`config.mk`:
```
export PLATFORM = asap7
export DESIGN_NAME = merger_p
export DESIGN_NICKNAME = d
export VERILOG_FILES = /design/src/rtl/merger_p.sv
export SDC_FILE = /design/constraint.sdc
export NUM_CORES = 1
export LEC_CHECK = 0
export ABC_AREA = 1
export ABC_CLOCK_PERIOD_IN_PS = 600
export BUFFER_PORTS_ARGS = -buffer_cell BUFx2_ASAP7_75t_R
export CORE_MARGIN = 0.5
export CORE_UTILIZATION = 35
export CORNER = TC
export CTS_CLUSTER_SIZE = 25
export DETAILED_ROUTE_END_ITERATION = 6
export GPL_TIMING_DRIVEN = 0
export REMOVE_ABC_BUFFERS = 1
export SLEW_MARGIN = 20
export SYNTH_ARGS = -nofsm -noshare
export SYNTH_HDL_FRONTEND = slang
export SYNTH_SLANG_ARGS = --single-unit
```
`constraint.sdc`:
```
# times in ps, capacitances in fF
create_clock -name i_clk -period 600 [get_ports i_clk]
set_input_delay 90 -clock i_clk [delete_from_list [all_inputs] [get_ports i_clk]]
set_output_delay 90 -clock i_clk [all_outputs]
set_load 2 [all_outputs]
```
`src/rtl/merger_p.sv`:
```
// merger_p: two-way streaming merger of ascending runs, each run closed by an all-zero record.
// Define MERGER_P_STATS_EN to add the o_rec_count / o_run_count statistics ports.

module merger_p_fifo #(
  parameter int unsigned DATA_W = 32,
  parameter int unsigned DEPTH  = 16
) (
  input  logic              i_clk,
  input  logic              i_rst,
  input  logic              push,
  input  logic [DATA_W-1:0] push_data,
  input  logic              pop,
  output logic [DATA_W-1:0] head,
  output logic              empty,
  output logic              full
);

  localparam int unsigned AW = $clog2(DEPTH);
  localparam int unsigned CW = AW + 1;

  logic [DATA_W-1:0] mem [DEPTH];
  logic [AW-1:0]     wr_ptr;
  logic [AW-1:0]     rd_ptr;
  logic [CW-1:0]     cnt;
  logic [CW-1:0]     cnt_nxt;
  logic              do_push;
  logic              do_pop;

  assign do_push = push & ~full;
  assign do_pop  = pop & ~empty;
  assign cnt_nxt = cnt + CW'(do_push) - CW'(do_pop);

  // Storage carries no reset; validity is tracked by the pointers and count.
  always_ff @(posedge i_clk) begin
    if (do_push) begin
      mem[wr_ptr] <= push_data;
    end
  end

  // full is registered so upstream read never sees a same-cycle pop.
  always_ff @(posedge i_clk) begin
    if (i_rst) begin
      wr_ptr <= '0;
      rd_ptr <= '0;
      cnt    <= '0;
      full   <= 1'b0;
    end else begin
      if (do_push) begin
        wr_ptr <= wr_ptr + AW'(1);
      end
      if (do_pop) begin
        rd_ptr <= rd_ptr + AW'(1);
      end
      cnt  <= cnt_nxt;
      full <= (cnt_nxt == CW'(DEPTH));
    end
  end

  assign head  = mem[rd_ptr];
  assign empty = (cnt == '0);

endmodule

module merger_p #(
  parameter int unsigned DATA_W     = 32,
  parameter int unsigned KEY_W      = 32,
  parameter int unsigned FIFO_DEPTH = 16
) (
  input  logic              i_clk,
  input  logic              i_rst,
  input  logic [DATA_W-1:0] i_fifo_1,
  input  logic              i_fifo_1_empty,
  output logic              o_fifo_1_read,
  input  logic [DATA_W-1:0] i_fifo_2,
  input  logic              i_fifo_2_empty,
  output logic              o_fifo_2_read,
  input  logic              i_fifo_out_ready,
  output logic              o_out_fifo_write,
  output logic [DATA_W-1:0] o_data
`ifdef MERGER_P_STATS_EN
  ,
  output logic [31:0]       o_rec_count,
  output logic [31:0]       o_run_count
`endif
);

  typedef enum logic [1:0] {
    ST_MERGE   = 2'd0,
    ST_DRAIN_A = 2'd1,
    ST_DRAIN_B = 2'd2,
    ST_TERM    = 2'd3
  } state_t;

  state_t            state;
  state_t            state_nxt;

  logic [DATA_W-1:0] head_a;
  logic [DATA_W-1:0] head_b;
  logic              empty_a;
  logic              empty_b;
  logic              full_a;
  logic              full_b;
  logic              pop_a;
  logic              pop_b;
  logic              emit;
  logic [DATA_W-1:0] emit_data;

  logic [KEY_W-1:0]  key_a;
  logic [KEY_W-1:0]  key_b;
  logic              zero_a;
  logic              zero_b;
  logic              a_le_b;

  assign o_fifo_1_read = ~i_fifo_1_empty & ~full_a & ~i_rst;
  assign o_fifo_2_read = ~i_fifo_2_empty & ~full_b & ~i_rst;

  merger_p_fifo #(
    .DATA_W (DATA_W),
    .DEPTH  (FIFO_DEPTH)
  ) u_fifo_a (
    .i_clk     (i_clk),
    .i_rst     (i_rst),
    .push      (o_fifo_1_read),
    .push_data (i_fifo_1),
    .pop       (pop_a),
    .head      (head_a),
    .empty     (empty_a),
    .full      (full_a)
  );

  merger_p_fifo #(
    .DATA_W (DATA_W),
    .DEPTH  (FIFO_DEPTH)
  ) u_fifo_b (
    .i_clk     (i_clk),
    .i_rst     (i_rst),
    .push      (o_fifo_2_read),
    .push_data (i_fifo_2),
    .pop       (pop_b),
    .head      (head_b),
    .empty     (empty_b),
    .full      (full_b)
  );

  // Only the key field takes part in ordering; ties go to stream A.
  assign key_a  = head_a[DATA_W-1 -: KEY_W];
  assign key_b  = head_b[DATA_W-1 -: KEY_W];
  assign a_le_b = (key_a <= key_b);
  assign zero_a = (head_a == '0);
  assign zero_b = (head_b == '0);

  always_ff @(posedge i_clk) begin
    if (i_rst) begin
      state <= ST_MERGE;
    end else begin
      state <= state_nxt;
    end
  end

  // Nothing moves unless downstream is ready and every head the state needs is present.
  always_comb begin
    state_nxt = state;
    pop_a     = 1'b0;
    pop_b     = 1'b0;
    emit      = 1'b0;
    emit_data = '0;
    case (state)
      ST_MERGE: begin
        if (i_fifo_out_ready && !empty_a && !empty_b) begin
          if (zero_a && zero_b) begin
            pop_a = 1'b1;
            pop_b = 1'b1;
            emit  = 1'b1;
          end else if (zero_a) begin
            state_nxt = ST_DRAIN_B;
          end else if (zero_b) begin
            state_nxt = ST_DRAIN_A;
          end else if (a_le_b) begin
            pop_a     = 1'b1;
            emit      = 1'b1;
            emit_data = head_a;
          end else begin
            pop_b     = 1'b1;
            emit      = 1'b1;
            emit_data = head_b;
          end
        end
      end
      ST_DRAIN_A: begin
        if (i_fifo_out_ready && !empty_a) begin
          if (zero_a) begin
            state_nxt = ST_TERM;
          end else begin
            pop_a     = 1'b1;
            emit      = 1'b1;
            emit_data = head_a;
          end
        end
      end
      ST_DRAIN_B: begin
        if (i_fifo_out_ready && !empty_b) begin
          if (zero_b) begin
            state_nxt = ST_TERM;
          end else begin
            pop_b     = 1'b1;
            emit      = 1'b1;
            emit_data = head_b;
          end
        end
      end
      ST_TERM: begin
        if (i_fifo_out_ready && !empty_a && !empty_b) begin
          pop_a     = 1'b1;
          pop_b     = 1'b1;
          emit      = 1'b1;
          state_nxt = ST_MERGE;
        end
      end
      default: begin
        state_nxt = ST_MERGE;
      end
    endcase
  end

  // o_data holds its last value whenever nothing is emitted.
  always_ff @(posedge i_clk) begin
    if (i_rst) begin
      o_out_fifo_write <= 1'b0;
      o_data           <= '0;
    end else begin
      o_out_fifo_write <= emit;
      if (emit) begin
        o_data <= emit_data;
      end
    end
  end

`ifdef MERGER_P_STATS_EN
  always_ff @(posedge i_clk) begin
    if (i_rst) begin
      o_rec_count <= 32'd0;
      o_run_count <= 32'd0;
    end else if (emit) begin
      if (emit_data == '0) begin
        o_run_count <= o_run_count + 32'd1;
      end else begin
        o_rec_count <= o_rec_count + 32'd1;
      end
    end
  end
`endif

endmodule

```
==> results.py, run 1 <==
metrics = {
    "power_and_ir_drop": {
        "clockPowerShare": 0.243,
        "pwr_density_cell_mw_per_mm2": 8370,
        "p_comb_frac": 0.399,
        "swShare": 0.345,
        "intPower_mw": 5.08,
        "vdd_drop_max_mv": 4.44,
        "p_seq_frac": 0.358,
        "p_sw_mw": 2.67,
        "p_total_mw": 7.75,
        "power_leakage_nw": 1040,
    },
    "timing": {
        "min_period_ps": 783,
        "finalHoldViolations": 0,
        "fin_crit_sh": 1.30,
        "fmax_mhz": 1280,
        "worstMarginPinSlew_ps": 223,
        "rsz0062_at_grt": "yes",
        "setup_ws_ps": -183,
        "finalMaxSlewViolations": 0,
        "setup_viol": 63,
        "skew_ps": 15.3,
        "relSlewSlack": 0.302,
    },
    "worst_setup_path": {
        "path_common_cell": "AOI21x1",
        "cp-start-kind": "flop",
        "crit_arrival_ps": 863,
        "crit_path_max_incr_delay_ps": 79,
        "crit_family": "compound AO/OA/AOI/OAI gates",
        "crit_slowest_cell": "DFFHQNx3",
        "path_buf_inv": 6,
        "crit_path_max_fanout": 29,
        "cp-end-kind": "flop",
        "crit_type": "flop to flop",
        "cp.required_ps": 681,
    },
    "cts": {
        "cts_tree": "done",
        "cts_max_level": 2,
        "clkTransAtPathRegs_ps": 18,
        "clock_latency_ps": 102,
        "cts_hold_buf": 0,
        "cts_buffer_depth": 3,
        "cts_root_buf": "BUFx16f",
        "cts_made_buffers": 57,
        "clock-sinks": 1095,
    },
    "final_layout": {
        "drive_above_1_share": 0.252,
        "final_util": 0.395,
        "final_cell_mix": "1087 x DFFHQNx1, 1056 x NAND2x1, 782 x AOI21x1, 609 x AO21x1, 601 x OA21x2",
        "mostFrequentLayoutCell": "DFFHQNx1",
        "final_nets": 6628,
        "diodes": 0,
        "syn_to_final_growth_pct": 12.2,
    },
    "place": {
        "gp_congestion": 0.530,
        "placement.io_buffers": 103,
        "dp_hpwl_um": 13800,
    },
    "synth": {
        "async_flop_share": 0,
        "seq_area_frac_synth": 0.387,
        "yosys.cell_types.count": 45,
        "synth_ff_type": "DFFHQNx1",
        "ys_seq_elements": 1095,
        "netlist_area_um2": 825,
        "netlist_instances": 6371,
        "ys_warn_count": 1,
        "avgSynthCellArea_um2": 0.130,
    },
    "die": {
        "row_count": 179,
        "fp.dieH_um": 49.6,
        "die_width_um": 49.6,
        "ios": 104,
        "start_util": 0.352,
        "dieArea_mm2": 0.00246,
        "coreArea_mm2": 0.00234,
    },
    "grt": {
        "grt-ovfl-total": 0,
        "grt_max_degree": 47,
        "grt_pass1_vias": 49663,
        "grtUsageTotal": 0.104,
        "grt_pass1_wl_um": 31300,
    },
    "detailed_routing": {
        "via_per_inst": 8.17,
        "dr_wl_m4_um": 1800,
        "wl_m3_um": 11100,
        "vias": 57571,
        "routedWlPerCell_um": 3.11,
        "routed_wirelength_um": 21900,
        "detail-route-antenna-nets": 0,
        "drt_first_pass_iters": 4,
        "dr.max_layer_used": "M5",
        "drcViolationCount": 0,
        "dr.first_iter.drc_count": 898,
        "drt-m2-wl_um": 8660,
    },
    "flow_run": {
        "max-cap-violations": 0,
    },
    "status": {
        "violations": "setup timing",
        "status": "finished, violations left",
    },
    "hold_path": {
        "hold_class": "input pin to flop",
    },
}
==> power by group through the flow <==
stage	logic, mW	registers, mW	clock network [mW]
floorplan	2.01	2.92	0
global placement	2.16	2.93	0
detailed placement	2.52	2.86	0
CTS	2.94	2.78	1.89
global route	3.21	2.79	1.95
finish	3.09	2.78	1.88
==> worst reg2reg max path: cells and delay by family, from the launching register on <==
family                   cells  stage delay, ps
adder cells (fa/ha/maj)      1              32
flip-flops                   1              79
XOR/XNOR                     2              70
AO/OA/AOI/OAI               11             215
AND/OR/NAND/NOR             10             179
buffers and inverters        6             186
==> sequential cells by signal, summed over array words and instances (netlist names), named ones only <==
register / flops
u_fifo_b.full: 1
u_fifo_a.wr_ptr: 4
o_data: 32
u_fifo_b.rd_ptr: 4
u_fifo_a.full: 1
u_fifo_a.cnt: 5
u_fifo_b.mem: 512
state: 2
u_fifo_a.mem: 512
u_fifo_b.cnt: 5
u_fifo_b.wr_ptr: 4
o_out_fifo_write: 1
u_fifo_a.rd_ptr: 4
==> routing by layer <==
layer  up-vias  track usage
M1       21333            -
M2       33118        0.251
M3        2892        0.221
M4         228       0.0170
M5           0       0.0138
M6           0            0
M7           -            0
==> path summary, 6_finish.rpt <==
check | from | end | slack (ps) | cells past startpoint
max reg2reg | flop | u_fifo_a.full$_SDFF_PP0_ | -183 | 30
max | flop | u_fifo_a.full$_SDFF_PP0_ | -183 | 30
min reg2reg | u_fifo_a.mem[3][25]$_DFFE_PP_ | u_fifo_a.mem[3][25]$_DFFE_PP_ | 65 | 2
min | i_fifo_2[24] | u_fifo_b.mem[7][24]$_DFFE_PP_ | 35 | 2
==> cells by family after synthesis <==
kind of cell / Yosys count / synth area share
XOR/XNOR: 49 / 0.00961
AO/OA/AOI/OAI: 2363 / 0.304
flip-flops: 1095 / 0.387
buffers and inverters: 847 / 0.0778
AND/OR/NAND/NOR: 2015 / 0.221
adder cells (fa/ha/maj): 2 / 0.000495
==> synth_stat cells, types with 3 or more instances <==
library cell	count	area [um2]
BUFx5	16	1.87
AOI211x1	13	2.27
BUFx3	63	5.51
BUFx12f	24	6.30
XNOR2x2	19	3.05
NAND2x1	1093	95.6
INVx1	304	13.3
NAND2x2	50	7.29
INVx4	3	0.262
BUFx4	8	0.816
AO21x1	610	53.4
NOR2x2	17	2.48
BUFx4f	39	4.55
NOR2x1	507	44.4
AOI22x1	32	4.67
NAND3x1	23	3.69
BUFx6f	44	6.42
BUFx2	331	24.1
AND2x2	106	9.27
NOR3x1	4	0.642
OAI21x1	314	36.6
AOI21x1	782	91.2
XOR2x2	25	4.01
XOR2x1	3	0.525
DFFHQNx1	1095	319
OR3x1	4	0.350
AND3x1	203	17.8
INVx2	12	0.700
OAI22x1	6	0.875
OA21x2	601	61.3
==> what timing repair did <==
item	CTS	global route
setup buffers	143	74
cloned	56	10
pin swaps	161	106
endpoints found under the setup margin	259	63
resized for setup	170	63
==> per-stage QoR <==
stage          instances  hold WS, ps  cell area (um2)  worst slack (ps)  setup TNS, ps
2_1_floorplan       5845         63.4              776             -2132        -158565
3_3_place_gp        6396         64.6              796             -3020        -550587
3_5_place_dp        6669         64.3              852              -390         -81850
4_1_cts             6971         21.1              915              -166          -4939
5_1_grt             7049         29.0              926              -210          -5904
6_report            7049         34.9              926              -183          -4779
==> layout make-up <==
cell class	count	area (um2)
Tap cell	448	13.1
Timing Repair inverter	13	2.41
Clock buffer	90	29.6
Clock inverter	13	1.43
Inverter	321	17.0
Sequential cell	1095	320
Timing Repair Buffer	637	98.2
Multi-Input combinational cell	4432	445
Fill cell	10398	1420
Note: power is estimated with default switching activity, not from simulation.
==> run 2: changes to the inputs <==
ABC_AREA = not set   (was 1)
ABC_CLOCK_PERIOD_IN_PS = 970   (was 600)
clock period = 970 ps   (was 600 ps; I/O delays follow)
==> run 2 against run 1 <==
  * The flow now finishes without violations
  * Fmax down 17%
  * Register-to-register slack better by 210 ps
  * Wire length fell by 19%
  * Sequential power down 38%
  * Worst hold slack gained 34 ps
  * Via count down 13%
  * Non-clock buffer count is 262 lower
  * Utilization is 1.4 points lower
  * Synthesized cell count down 8.6%
  * Die area shrank 9.8%
  * Final cell count is 12% lower
==> results.py, run 2 <==
metrics = {
    "status": {
        "status": "finished, final reports clean",
    },
    "die": {
        "row_count": 170,
        "die_width_um": 47.1,
        "start_util": 0.352,
        "dieArea_mm2": 0.00222,
        "coreArea_mm2": 0.00211,
        "fp.dieH_um": 47.1,
        "ios": 104,
    },
    "worst_setup_path": {
        "crit_family": "simple AND/OR/NAND/NOR gates",
        "cp-start-kind": "flop",
        "crit_slowest_cell": "DFFHQNx2",
        "cp.depth": 21,
        "crit_chain": "BUFx16f > INVx2 > NAND2x1 > OA33x2 > AND2x2 > OR3x1 > OR5x1 > OR5x2 > XNOR2x2 > AND2x4 > AND3x1 > AOI211x1 > AND4x1 > FAx1 > AND4x1 > INVx1 > NAND2x1 > XNOR2x2 > AND2x2 > AND3x1 > AND5x1",
        "cp-end-kind": "flop",
        "crit_type": "flop to flop",
        "path_buf_inv": 3,
        "cp.required_ps": 1060,
        "rrSetupSlack_ps": 29,
        "crit_arrival_ps": 1031,
        "crit_path_max_fanout": 24,
        "reg2reg_depth": 21,
        "crit_path_max_incr_delay_ps": 103,
    },
    "synth": {
        "ys_warn_count": 1,
        "yosys.cell_types.count": 44,
        "yosys.cell_count.top_type": "AO21x1",
        "netlist.top_cell.by_area": "DFFHQNx1",
        "ys_seq_elements": 1095,
        "netlist_instances": 5826,
        "avgSynthCellArea_um2": 0.128,
        "seq_area_frac_synth": 0.430,
        "synth.top_cell.area_share": 0.430,
        "synth_ff_type": "DFFHQNx1",
        "synthTopCellsByCount": "1290 x AO21x1, 1095 x DFFHQNx1, 1069 x NOR2x1, 444 x BUFx2, 339 x INVx1",
        "async_flop_share": 0,
        "synth.area.top_cells": "DFFHQNx1 43%, AO21x1 15%, NOR2x1 13%",
        "netlist_area_um2": 743,
    },
    "timing": {
        "setup_viol": 0,
        "skew_ps": 14.4,
        "worstMarginPinSlew_ps": 221,
        "rsz0062_at_grt": "no",
        "min_period_ps": 941,
        "fmax_mhz": 1060,
        "fin_crit_sh": 0.970,
        "setup_ws_ps": 29.1,
        "finalHoldViolations": 0,
        "relSlewSlack": 0.310,
        "tns_ps": 0,
        "finalMaxSlewViolations": 0,
    },
    "power_and_ir_drop": {
        "power_leakage_nw": 802,
        "pwr_density_cell_mw_per_mm2": 4550,
        "vdd_drop_max_mv": 2.08,
    },
    "final_layout": {
        "drive_above_1_share": 0.224,
        "final_cell_mix": "1287 x AO21x1, 1087 x DFFHQNx1, 1069 x NOR2x1, 333 x INVx1, 300 x OA211x2",
        "n_fill_cell": 9500,
        "diodes": 0,
        "final_nets": 5841,
        "mostFrequentLayoutCell": "AO21x1",
        "stdcell_count": 6238,
        "syn_to_final_growth_pct": 8.23,
        "reg.largest.list": "u_fifo_a.mem (512), u_fifo_b.mem (512), o_data (32)",
    },
    "detailed_routing": {
        "routed_wirelength_um": 17700,
        "drcViolationCount": 0,
        "via_per_inst": 7.99,
        "drt_first_pass_iters": 4,
        "detail-route-antenna-nets": 0,
        "dr.first_iter.drc_count": 1207,
        "routedWlPerCell_um": 2.84,
        "vias": 49846,
    },
    "cts": {
        "cts_root_buf": "BUFx16f",
        "cts_hold_buf": 0,
        "cts_tree": "done",
        "cts_buffer_depth": 3,
        "clock_latency_ps": 100,
        "clkTransAtPathRegs_ps": 19,
        "cts_max_level": 2,
        "clock-sinks": 1095,
        "cts_made_buffers": 56,
    },
    "hold_path": {
        "whs_path_depth": 2,
        "hold_class": "flop to flop",
    },
    "place": {
        "dp_hpwl_um": 12400,
        "pre_cts_slack_ps": -53.0,
        "placement.io_buffers": 103,
        "post-place-cells": 6126,
        "gp_congestion": 0.545,
    },
    "grt": {
        "grt_max_degree": 54,
        "grt-ovfl-total": 0,
        "grt_pass1_vias": 43195,
        "grt_pass1_wl_um": 25800,
        "grtUsageTotal": 0.0929,
    },
    "flow_run": {
        "max-cap-violations": 0,
    },
}
-- run 2: changes by cell type after synthesis, moves of 178 or more --
cell and change:
OA211x2 +298, AO21x1 +680, OA21x2 -577, NOR2x1 +562, AND2x2 +178, AOI21x1 -754, NAND2x1 -798, OAI21x1 -285
-- run 2: kinds of logic (layout without fill, tap and decap cells) --
group                      count (synthesis)  after routing  share of synthesized area
adders and majority gates                 13             13                    0.00249
xor gates and xnor gates                  40             40                    0.00864
AOI/OAI and AO/OA                       1881           1881                      0.254
DFF                                     1095           1095                      0.430
buffers and inverters                    829            815                     0.0696
and+or+nand+nor                         1968           1968                      0.236
-- run 2: metal layers --
| metal | track usage | wire, um |
|---|---|---|
| M2 | 0.235 | 7510 |
| M3 | 0.184 | 8290 |
| M4 | 0.0165 | 1440 |
| M5 | 0.0173 | 480 |
| M6 | 0 | 0 |
| M7 | 0 | 0 |
-- run 2: cell type report --
type,instances,area (um2),share of cell area
Multi-Input combinational cell,3902,372,0.463
Sequential cell,1095,319,0.397
Timing Repair Buffer,375,54.0,0.0672
Clock buffer,94,30.2,0.0375
Inverter,340,15.1,0.0188
Tap cell,426,12.4,0.0155
Clock inverter,6,0.656,0.000816
-- run 2: through the flow --
step	util	hold slack [ps]	total power, mW	cell area [um2]
after detailed placement	0.365	64.1	2.53	772
after floorplan	-	65.9	2.41	706
after global routing	0.381	70.4	3.74	804
after CTS	0.380	68.3	3.66	803
after global placement	0.344	68.1	2.53	726
final	0.381	68.6	3.66	804
-- run 2: worst paths after layout --
check | start | endpoint
max | flop | u_fifo_a.full$_SDFF_PP0_
min | u_fifo_a.mem[4][10]$_DFFE_PP_ | u_fifo_a.mem[4][10]$_DFFE_PP_
max reg2reg | flop | u_fifo_a.full$_SDFF_PP0_
min reg2reg | u_fifo_a.mem[4][10]$_DFFE_PP_ | u_fifo_a.mem[4][10]$_DFFE_PP_
-- run 2: report_power, final --
group	switching, mW	leakage (nW)	internal, mW	total [mW]
sequential	0.117	242	1.60	1.72
clock	0.471	48.6	0.687	1.16
combinational	0.339	511	0.444	0.783
-- run 2: worst min-delay path, cell delays in order (launching register included) --
cell      delay, ps
DFFHQNx1         49
INVx1            10
OA21x2           23
-- run 2: timing repair --
action,in CTS,in global routing
resized for setup,2,16
hold endpoints to repair,0,0
endpoints found under the setup margin,2,2
pin swaps,0,5
gates cloned,0,1
setup buffers,2,9
